[src/rtl/add_special_result_pkg.sv]
// Shared case codes and default widths for the FP adder special-result path.
package add_special_result_pkg;

  localparam int unsigned DefWidth = 32;
  localparam int unsigned DefWsig  = 23;

  typedef enum logic [2:0] {
    CaseNone   = 3'd0,
    CaseNan    = 3'd1,
    CaseInfInv = 3'd2,
    CaseAinf   = 3'd3,
    CaseBinf   = 3'd4
  } case_e;

endpackage

[src/rtl/add_special_result_nan_select.sv]
// Picks the NaN operand (a when a is NaN, else b) and quiets it, keeping sign and payload.
module add_special_result_nan_select #(
  parameter int unsigned WIDTH = 32,
  parameter int unsigned WSIG  = 23
) (
  input  logic [WIDTH-1:0] a,
  input  logic [WIDTH-1:0] b,
  input  logic             anan,
  output logic [WIDTH-1:0] nan_q
);

  always_comb begin
    nan_q = anan ? a : b;
    nan_q[WSIG-1] = 1'b1;
  end

endmodule

[src/rtl/add_special_result.sv]
// Two-stage valid/ready pipeline producing the FP adder special-input result and invalid flag.
// Optional QNAN_PAYLOAD_EN: NaN results propagate the quieted input NaN instead of canonical qNaN.
module add_special_result
  import add_special_result_pkg::*;
#(
  parameter int unsigned WIDTH = DefWidth,
  parameter int unsigned WSIG  = DefWsig
) (
  input  logic             clk,
  input  logic             reset,
  input  logic             in_valid,
  output logic             in_ready,
  input  logic [WIDTH-1:0] a,
  input  logic [WIDTH-1:0] b,
  input  logic             sub,
  input  logic             ainf,
  input  logic             binf,
  input  logic             anan,
  input  logic             bnan,
  input  logic             asignan,
  input  logic             bsignan,
  input  logic             specinput,
  output logic             out_valid,
  input  logic             out_ready,
  output logic [WIDTH-1:0] out_result,
  output logic             out_special,
  output logic             out_invalid
);

  localparam int unsigned WEXP = WIDTH - WSIG - 1;
  localparam logic [WIDTH-1:0] QnanCanon = {1'b0, {WEXP{1'b1}}, 1'b1, {(WSIG - 1){1'b0}}};

  logic             r_s1_valid;
  case_e            r_s1_code;
  logic             r_s1_sa;
  logic             r_s1_sb;
  logic             r_s1_invalid;

  logic             w_sb;
  logic             w_s1_adv;
  logic             w_s2_adv;
  case_e            w_code;
  logic             w_invalid;
  logic [WIDTH-1:0] w_result;
  logic             w_special;

  assign w_sb     = b[WIDTH-1] ^ sub;
  assign w_s2_adv = ~out_valid | out_ready;
  assign w_s1_adv = r_s1_valid & w_s2_adv;
  assign in_ready = ~r_s1_valid | w_s1_adv;

`ifdef QNAN_PAYLOAD_EN
  logic [WIDTH-1:0] w_nan;
  logic [WIDTH-1:0] r_s1_nan;

  add_special_result_nan_select #(
    .WIDTH(WIDTH),
    .WSIG (WSIG)
  ) u_nan_select (
    .a    (a),
    .b    (b),
    .anan (anan),
    .nan_q(w_nan)
  );

  always_ff @(posedge clk or posedge reset) begin
    if (reset) begin
      r_s1_nan <= '0;
    end else if (in_ready && in_valid) begin
      r_s1_nan <= w_nan;
    end
  end
`else
  // Only the sign bits of the operands matter when NaNs are canonicalised.
  logic w_unused_opnd;
  assign w_unused_opnd = ^{a[WIDTH-2:0], b[WIDTH-2:0]};
`endif

  // Flags are trusted as given; NaN outranks infinity handling.
  always_comb begin
    w_code    = CaseNone;
    w_invalid = 1'b0;
    if (specinput) begin
      if (anan || bnan) begin
        w_code    = CaseNan;
        w_invalid = asignan | bsignan;
      end else if (ainf && binf) begin
        if (a[WIDTH-1] != w_sb) begin
          w_code    = CaseInfInv;
          w_invalid = 1'b1;
        end else begin
          w_code = CaseAinf;
        end
      end else if (ainf) begin
        w_code = CaseAinf;
      end else if (binf) begin
        w_code = CaseBinf;
      end
    end
  end

  always_ff @(posedge clk or posedge reset) begin
    if (reset) begin
      r_s1_valid   <= 1'b0;
      r_s1_code    <= CaseNone;
      r_s1_sa      <= 1'b0;
      r_s1_sb      <= 1'b0;
      r_s1_invalid <= 1'b0;
    end else if (in_ready) begin
      r_s1_valid <= in_valid;
      if (in_valid) begin
        r_s1_code    <= w_code;
        r_s1_sa      <= a[WIDTH-1];
        r_s1_sb      <= w_sb;
        r_s1_invalid <= w_invalid;
      end
    end
  end

  always_comb begin
    w_result  = '0;
    w_special = 1'b1;
    unique case (r_s1_code)
`ifdef QNAN_PAYLOAD_EN
      CaseNan:    w_result = r_s1_nan;
`else
      CaseNan:    w_result = QnanCanon;
`endif
      CaseInfInv: w_result = QnanCanon;
      CaseAinf:   w_result = {r_s1_sa, {WEXP{1'b1}}, {WSIG{1'b0}}};
      CaseBinf:   w_result = {r_s1_sb, {WEXP{1'b1}}, {WSIG{1'b0}}};
      default:    w_special = 1'b0;
    endcase
  end

  always_ff @(posedge clk or posedge reset) begin
    if (reset) begin
      out_valid   <= 1'b0;
      out_result  <= '0;
      out_special <= 1'b0;
      out_invalid <= 1'b0;
    end else if (w_s2_adv) begin
      out_valid <= r_s1_valid;
      if (r_s1_valid) begin
        out_result  <= w_result;
        out_special <= w_special;
        out_invalid <= r_s1_invalid & w_special;
      end
    end
  end

endmodule

[config.mk]
export PLATFORM = asap7
export DESIGN_NAME = add_special_result
export DESIGN_NICKNAME = d
export VERILOG_FILES = /design/src/rtl/add_special_result_pkg.sv /design/src/rtl/add_special_result_nan_select.sv /design/src/rtl/add_special_result.sv
export SDC_FILE = /design/constraint.sdc
export NUM_CORES = 1
export LEC_CHECK = 0
export BUFFER_PORTS_ARGS = -buffer_cell BUFx4_ASAP7_75t_R
export CAP_MARGIN = 20
export CORE_MARGIN = 2
export CORE_UTILIZATION = 37
export CORNER = WC
export CTS_CLUSTER_SIZE = 28
export DETAILED_ROUTE_END_ITERATION = 7
export PLACE_DENSITY = 0.87
export SLEW_MARGIN = 20
export SYNTH_ARGS = -nofsm -noshare
export SYNTH_HDL_FRONTEND = slang
export SYNTH_HIERARCHICAL = 1
export SYNTH_MINIMUM_KEEP_SIZE = 0
export SYNTH_SLANG_ARGS = --single-unit
[constraint.sdc]
# times in ps, capacitances in fF
create_clock -name clk -period 470 [get_ports clk]
set_input_delay 70.5 -clock clk [delete_from_list [all_inputs] [get_ports clk]]
set_output_delay 70.5 -clock clk [all_outputs]
set_load 2 [all_outputs]
Word level (Yosys, flattened, before mapping)
Cells that the tools add are included.

Bits in registers: 42. Input port bits: 76. Output and inout port bits: 36. Word-level logic and storage cells: 40.

Equal/unequal tests: 5. Muxes and demuxes: 12. Bitwise gates (word level): 8. Reduce and logical (&&, ||, !) cells: 6.

Operator list (number): $pmux 32 s3 (1); $mux 3 (5); $eq 3x2->1 const B (2); $mux 1 (6); $reduce_and 2->1 (2); $reduce_or 4->1 (1); $eq 3x1->1 const B (1); $eq 3x3->1 const B (1); $or 1x1->1 (3); $and 1x1->1 (2); $not 1->1 (2); $reduce_or 2->1 (1); $logic_and 1x1->1 (1); $logic_or 1x1->1 (1); $ne 1x1->1 (1); $xor 1x1->1 (1).

Depth between registers and ports, before layout
Gate-level depths: netlist of the first run.

Depth after elaboration: 6. Depth in mapped cells: 5. Mapped depth without buffers: 4.

Worst setup path after synthesis of the first run
OpenSTA, ideal clock, no wires.

Path kind: reg2reg. From: register r_s1_valid. To: register r_s1_code[0]. Setup time: 13.0 ps. Arrival time: 321.4 ps. Data required time: 457.0 ps. Slack: 135.6 ps. Cell stages (with the launch flop): 6. Path buffers: 1. Clock period less this slack: 334.4 ps. Cell sequence: DFFASRHQNx1 -> OR3x1 -> BUFx6f -> AND2x4 -> OA211x2 -> AO221x1.

Word-level cells in the longest chain between the ends: 3. Elaborated cells on any way between the ends: 4.

Ends and longest elaborated chain: start: declaration (RTL line add_special_result.sv:33) `logic r_s1_valid;`; start signal: assignment (RTL line add_special_result.sv:110) `r_s1_valid <= in_valid;`; $and 1x1->1 / $not 1->1 (equally long branches) (RTL line add_special_result.sv:49, add_special_result.sv:50); $or 1x1->1 (*) (RTL line add_special_result.sv:50) `assign in_ready = ~r_s1_valid | w_s1_adv;`; net in_ready (RTL line add_special_result.sv:12) `output logic in_ready,`; $reduce_and 2->1 (no line) (*); end signal: assignment (RTL line add_special_result.sv:105) `r_s1_code <= CaseNone;`; end signal: assignment (RTL line add_special_result.sv:112) `r_s1_code <= w_code;`; end: declaration (RTL line add_special_result.sv:34) `case_e r_s1_code;`.

Mark *: on every way through the listed nets, which the timed path passes. The rest lies on a longest branch. A chain may end at the register's enable or synchronous reset.

Worst setup path in the final report of the first run
From: register out_valid. To: output port in_ready.

Word-level cells in the longest chain between the ends: 4.

Ends and longest elaborated chain: start: declaration (RTL line add_special_result.sv:23) `output logic out_valid,`; start signal: assignment (RTL line add_special_result.sv:143) `out_valid <= r_s1_valid;`; $not 1->1 (RTL line add_special_result.sv:48) `assign w_s2_adv = ~out_valid | out_ready;`; $or 1x1->1 (RTL line add_special_result.sv:48); $and 1x1->1 (RTL line add_special_result.sv:49) `assign w_s1_adv = r_s1_valid & w_s2_adv;`; $or 1x1->1 (RTL line add_special_result.sv:50); end: declaration (RTL line add_special_result.sv:12).

Every way passes these cells.

==> results.ini, run 1 <==
[run_status]
status=finished, final reports clean

[grt]
grt_pass1_wl_um=395
grt_max_degree=13
grt_pass1_vias=789
grt_overflow=0
grt_use_total_pct=3.34

[yosys]
synthTopCellsByArea=DFFASRHQNx1 (39%), BUFx2 (19%), INVx1 (4.5%)
syn_area_per_cell_sq_um=0.121
ys_dominant_reg_cell=DFFASRHQNx1
seq_area_frac_synth_pct=38.8
post_synth_instance_area_sq_um=11.7
yosys_warnings=32
async_reset_ff_share_pct=100
netlist-cell-type-count=24
yosysTopAreaCellShare_pct=38.8
ys_seq_elements=12
synth_cells=97
post-synth-top-area-cell=DFFASRHQNx1

[cells_and_area]
final_cell_mix=BUFx4 (27), TIELOx1 (22), INVx1 (12), DFFASRHQNx1 (12), TIEHIx1 (12)
area_growth_pct=28.8
drive_above_1_share_pct=33.3
finish.utilization_pct=50.3
fin_nets=206
final_common_cell=BUFx4
antennaDiodeCount=0

[worst_setup_path]
start_kind=flop
reg2reg_slack_ps=122
crit_arrival_ps=312
critPathCaptureType=primary output
worstPathRequired_ps=400
cp_max_fo=5
critPathKind=flop to primary output

[floorplan]
dieArea_sq_um=92.8
fp.dieW_um=9.63
num_io_pins=112
initial_core_util_pct=39.1
die_y_um=9.63
core_area_sq_um=30.0
rows=20

[routing]
vias_per_cell=4.63
dr.pass1.iters=2
routed_wl_um=243
wl_per_cell_um=1.44
drc_errors=0
drtIter0Drc=6
vias=783
ant_nets=0

[sta]
hold_viol_final=0
setup_viol=0
tightestPinTransition_ps=150
fin_tns_setup_ps=0
maxSlewHeadroom_pct=53.2
finalCriticalPeriod_ps=383
fmax_mhz=2610
period_share_pct=81.4
slew_violations=0
rsz0062_at_grt=false
finClkSkew_ps=4.53

[clock_network]
cts_hold_buf=0
path_clk_slew_ps=33
clockBufferDepth=2
clockRootBuffer=BUFx2
cts_setup_buffers=0
clk_latency_ps=59
cts-htree-levels=1
ctsResizeCount=0
cts_tree=built
cts_sinks=12
cts_buffers=3

[place]
place_congestion=0.472
dp_hpwl_um=227
io_buffers=27

[pwr]
total_leakage_power_nw=133
peakVddDrop_mv=2.70
p_per_area_nw_per_um2=5010

[job]
drv_cap=0

[min_path]
hold_path.class=primary input to flop

==> cell families (layout without fill, tap and decap cells) <==
kind of cell              Yosys count  count (layout)  share of synthesized area, %
buffers and inverters              43              43                          24.3
and+or+nand+nor                    22              22                          17.4
AOI/OAI and AO/OA                  14              14                          13.3
other                               2              34                         0.745
DFF                                12              12                          38.8
xor gates and xnor gates            4               4                          5.47
==> critical path, stage by stage (launching register included) <==
cell and delay, ps:
DFFASRHQNx1 117, OR3x1 78, BUFx4 58
==> report_power, final <==
| part | total (mW) | internal (mW) | switching, mW | leakage [nW] |
|---|---|---|---|---|
| clock network | 0.0179 | 0.0107 | 0.00724 | 6.13 |
| registers | 0.0256 | 0.0231 | 0.00244 | 28.2 |
| logic | 0.0322 | 0.0169 | 0.0152 | 98.9 |
| total | 0.0757 | 0.0507 | 0.0249 | 133 |
==> worst paths after layout <==
kind                                       end  cells past startpoint         from
max in group asynchronous         r_s1_invalid                      2        reset
worst max-delay path                  in_ready                      2    out_valid
worst max register to register    r_s1_invalid                      4    out_valid
worst min register to register     out_invalid                      1  out_invalid
worst min-delay path                 out_valid                      2    out_ready
min in group asynchronous       out_result[31]                      2        reset
==> layout make-up <==
type / count / area (sq um)
Clock buffer: 4 / 0.394
Fill cell: 174 / 14.9
Inverter: 12 / 0.525
Multi-Input combinational cell: 40 / 4.24
Sequential cell: 12 / 4.55
Tap cell: 40 / 1.17
Tie cell: 34 / 1.49
Timing Repair Buffer: 27 / 2.76
==> metal layers <==
metal  global-route usage (%)  up-vias  wire (um)
M1                          -      309          -
M2                       6.05      389         79
M3                       6.18       63         96
M4                       3.13       22         48
M5                       1.18        0         18
M6                          0        0          0
M7                          0        -          0
==> sequential cells by signal, summed over array words and instances (netlist names) <==
| name | flops |
|---|---|
| r_s1_sa | 1 |
| out_special | 1 |
| r_s1_invalid | 1 |
| r_s1_sb | 1 |
| r_s1_code | 3 |
| out_result | 2 |
| r_s1_valid | 1 |
| out_invalid | 1 |
| out_valid | 1 |
==> through the flow <==
step           cell area, sq um  std cells  setup slack, ps  total power [mW]  hold WS, ps
3_3_place_gp               14.7        165              131            0.0581         81.8
5_1_grt                    15.1        169             76.0            0.0791         28.6
2_1_floorplan              13.1        129              136            0.0505         63.0
4_1_cts                    15.1        169             84.2            0.0766         27.8
3_5_place_dp               14.7        165              127            0.0587         84.0
6_report                   15.1        169             87.3            0.0757         29.3
==> cell usage after synthesis (2+ instances only) <==
master        n
INVx1        12
AND3x1        4
OAI21x1       2
DFFASRHQNx1  12
AO21x1        3
OR3x1         3
OA21x2        3
BUFx2        30
OA211x2       2
AO221x1       2
NAND2x1       6
XNOR2x2       3
AOI21x1       2
NOR2x1        3
Note: power is estimated with default switching activity, not from simulation.
==> run 2: changes to the inputs <==
- CORE_UTILIZATION: 37 -> 35
- PLACE_DENSITY: 0.87 -> 0.83
- clock period: 470 -> 370 ps (I/O delays scaled with it)
==> results.ini, run 2 (synthesis results as in run 1) <==
[routing]
drc_errors=0
ant_nets=0
m3WireLength_um=120
drtIter0Drc=19
wl_m4_um=35
wl_per_cell_um=1.48
wl_m2_um=76
vias=776
dr.pass1.iters=4
vias_per_cell=4.56
routed_wl_um=252

[cells_and_area]
final_common_cell=BUFx4
top_register=r_s1_code
drive_above_1_share_pct=33.8
finish.instance_area_sq_um=15.1
final_cell_mix=BUFx4 (27), TIELOx1 (22), INVx1 (12), DFFASRHQNx1 (12), TIEHIx1 (12)
antennaDiodeCount=0
finish.utilization_pct=48.8
area_growth_pct=28.6
fin_cells=170
fin_nets=208
largest_reg_flops=3
reg_top3=r_s1_code: 3 flops, out_result: 2 flops

[min_path]
min_to=out_valid
worstHoldPathCells=2
hp-start=out_ready
hold_path.class=primary input to flop

[worst_setup_path]
regToRegEndpoint=r_s1_invalid
r2r-start=out_valid
cp_max_fo=5
reg2reg_slack_ps=46
critPathCaptureType=primary output
critPathKind=flop to primary output
reg2reg_depth=4
crit_arrival_ps=287
start_kind=flop
worstPathRequired_ps=315

[place]
dp_hpwl_um=237
dp_slack_ps=49.6
place_congestion=0.478
place.detailed.instances=167
dpl_cell_area_sq_um=14.9
io_buffers=27

[pwr]
p_per_area_nw_per_um2=5900
peakVddDrop_mv=2.85
total_leakage_power_nw=132

[clock_network]
clk_latency_ps=58
cts-htree-levels=1
clockRootBuffer=BUFx2
clockBufferDepth=2
cts_tree=built
cts_buffers=3
cts_setup_buffers=0
ctsResizeCount=0
path_clk_slew_ps=31
cts_hold_buf=0
cts_sinks=12

[job]
drv_cap=0

[grt]
grt_pass1_wl_um=392
grt_overflow=0
grt_pass1_vias=788
grt_max_degree=13
grt_use_total_pct=3.23

[sta]
period_share_pct=92.7
finalCriticalPeriod_ps=343
fin_ws_ps=27.2
fmax_mhz=2920
maxSlewHeadroom_pct=53.0
hold_viol_final=0
finClkSkew_ps=4.30
tightestPinTransition_ps=151
slew_violations=0
fin_tns_setup_ps=0
rsz0062_at_grt=false
setup_viol=0

[floorplan]
die_y_um=9.79
dieArea_sq_um=95.8
initial_core_util_pct=38.0
rows=20
core_area_sq_um=30.9
num_io_pins=112
fp.dieW_um=9.79

[run_status]
status=finished, final reports clean

==> run 2: cell count changes in the layout (fill, tap and decap cells not counted) <==
cell and change:
BUFx2 +2, BUFx8 -1
==> run 2: critical path: stages, from the launching register on <==
cell,delay [ps]
DFFASRHQNx1,98
OR3x1,73
BUFx4,57
==> run 2: per-stage QoR <==
| stage | hold slack [ps] | total power [mW] |
|---|---|---|
| floorplan | 48.0 | 0.0640 |
| global placement | 81.9 | 0.0743 |
| detailed placement | 83.3 | 0.0750 |
| CTS | 14.3 | 0.0898 |
| global route | 12.3 | 0.0927 |
| finish | 14.4 | 0.0891 |
==> run 2: how the worst max path moves through the flow <==
stage	depth (start not counted)	slack [ps]	endpoint	start
after global routing	2	17	in_ready	out_valid
after floorplan	5	36	r_s1_code[0]	r_s1_valid
after global placement	5	52	r_s1_invalid	out_ready
after CTS	2	25	in_ready	out_valid
final	2	27	in_ready	out_valid
after detailed placement	5	50	r_s1_invalid	out_ready
==> run 2: area by class of cell <==
cell class                      count  area, sq um
Clock buffer                        3        0.219
Fill cell                         189         15.8
Inverter                           12        0.525
Multi-Input combinational cell     40         4.24
Sequential cell                    12         4.55
Tap cell                           40         1.17
Tie cell                           34         1.49
Timing Repair Buffer               29         2.90
==> run 2: power breakdown <==
group / internal [mW] / leakage, nW / switching, mW
Sequential: 0.0294 / 28.2 / 0.00268
Clock: 0.00650 / 2.83 / 0.00868
Combinational: 0.0218 / 101 / 0.0199
Total: 0.0577 / 132 / 0.0313
==> run 2: metal layers <==
layer  share of wire, %  track usage (%)
M2                   30             4.83
M3                   48             6.55
M4                   14             2.99
M5                  7.1             1.56
M6                    0                0
M7                    0                0
==> run 3: changes to the inputs <==
- PLACE_DENSITY: 0.83 -> default
- PLACE_DENSITY_LB_ADDON: default -> 0.12
==> results.ini, run 3 (synthesis results as in run 1) <==
[grt]
grt_pass1_vias=746
grt_overflow=0
grt_max_degree=13
grt_use_total_pct=3.15
grt_pass1_wl_um=388

[floorplan]
num_io_pins=112
initial_core_util_pct=38.0
fp.dieW_um=9.79
die_y_um=9.79
rows=20
core_area_sq_um=30.9
dieArea_sq_um=95.8

[sta]
fin_tns_setup_ps=0
fmax_mhz=2960
slew_violations=0
period_share_pct=91.4
tightestPinTransition_ps=151
maxSlewHeadroom_pct=52.8
hold_viol_final=0
rsz0062_at_grt=false
finClkSkew_ps=4.27
finalCriticalPeriod_ps=338
setup_viol=0

[cells_and_area]
drive_above_1_share_pct=33.8
finish.utilization_pct=48.8
reg_top3=r_s1_code: 3 flops, out_result: 2 flops
fin_nets=208
fillers=185
largest_reg_flops=3
antennaDiodeCount=0
final_common_cell=BUFx4
final_cell_mix=BUFx4 (27), TIELOx1 (22), INVx1 (12), DFFASRHQNx1 (12), TIEHIx1 (12)
top_register=r_s1_code
area_growth_pct=28.6

[routing]
vias=774
vias_per_cell=4.55
routed_wl_um=237
drtIter0Drc=4
drc_errors=0
wl_per_cell_um=1.39
dr.pass1.iters=3
ant_nets=0

[min_path]
worstHoldPathCells=2
hold_path.class=primary input to flop

[clock_network]
ctsResizeCount=0
cts_hold_buf=0
cts_buffers=3
cts_sinks=12
clk_latency_ps=58
cts-htree-levels=1
clockRootBuffer=BUFx2
clockBufferDepth=2
path_clk_slew_ps=30
cts_tree=built
cts_setup_buffers=0

[place]
dp_hpwl_um=219
place_congestion=0.474
io_buffers=27

[run_status]
status=finished, final reports clean

[worst_setup_path]
critPathKind=flop to primary output
critPathCaptureType=primary output
cp_max_fo=5
reg2reg_depth=4
start_kind=flop
worstPathRequired_ps=315
crit_arrival_ps=283

[pwr]
peakVddDrop_mv=3.23
p_per_area_nw_per_um2=5870
total_leakage_power_nw=132

[job]
drv_cap=0

run 3: cell counts in the layout (fill, tap and decap cells not counted):
Identical to the previous run, type by type.
run 3: final cells by class:
| type | instances | area [sq um] | share of cell area (%) |
|---|---|---|---|
| flip-flops and latches | 12 | 4.55 | 30.1 |
| multi-input cells | 40 | 4.24 | 28.1 |
| repair buffers | 29 | 2.90 | 19.2 |
| tie cells | 34 | 1.49 | 9.86 |
| well taps | 40 | 1.17 | 7.73 |
| inverters | 12 | 0.525 | 3.48 |
| clock buffers | 3 | 0.219 | 1.45 |
run 3: layer usage:
layer | wire (um) | part of all wire (%) | vias to the layer above | GRT usage [%]
M6 | 0 | 0 | 0 | 0
M2 | 86 | 36 | 371 | 5.83
M3 | 99 | 42 | 65 | 5.57
M7 | 0 | 0 | - | 0
M4 | 32 | 14 | 26 | 2.20
M1 | - | - | 312 | -
M5 | 19 | 8.0 | 0 | 2.07
run 3: worst max-delay path, stage by stage, from the launching register on:
cell,delay (ps)
DFFASRHQNx1,95
OR3x1,72
BUFx4,57
run 3: path summary, 6_finish.rpt:
path	start	to	slack, ps
max	out_valid	in_ready	32
min	out_ready	out_valid	17
max reg2reg	out_valid	r_s1_code[0]	53
min reg2reg	out_invalid	out_invalid	82
max in group asynchronous	reset	out_valid	292
min in group asynchronous	reset	out_result[22]	41
run 3: metrics by stage:
step	instance area (sq um)	setup slack (ps)	power, mW	instances	hold WS [ps]
2_1_floorplan	13.1	35.6	0.0640	129	48.0
3_3_place_gp	14.9	50.9	0.0746	167	82.1
3_5_place_dp	14.9	51.1	0.0748	167	82.9
4_1_cts	15.1	27.6	0.0897	170	15.7
5_1_grt	15.1	15.8	0.0936	170	13.1
6_report	15.1	31.9	0.0886	170	16.8
run 3: where the power goes:
group          internal (mW)  switching [mW]  total [mW]
clock network        0.00649         0.00856      0.0151
logic                 0.0218          0.0196      0.0415
registers             0.0294         0.00267      0.0321
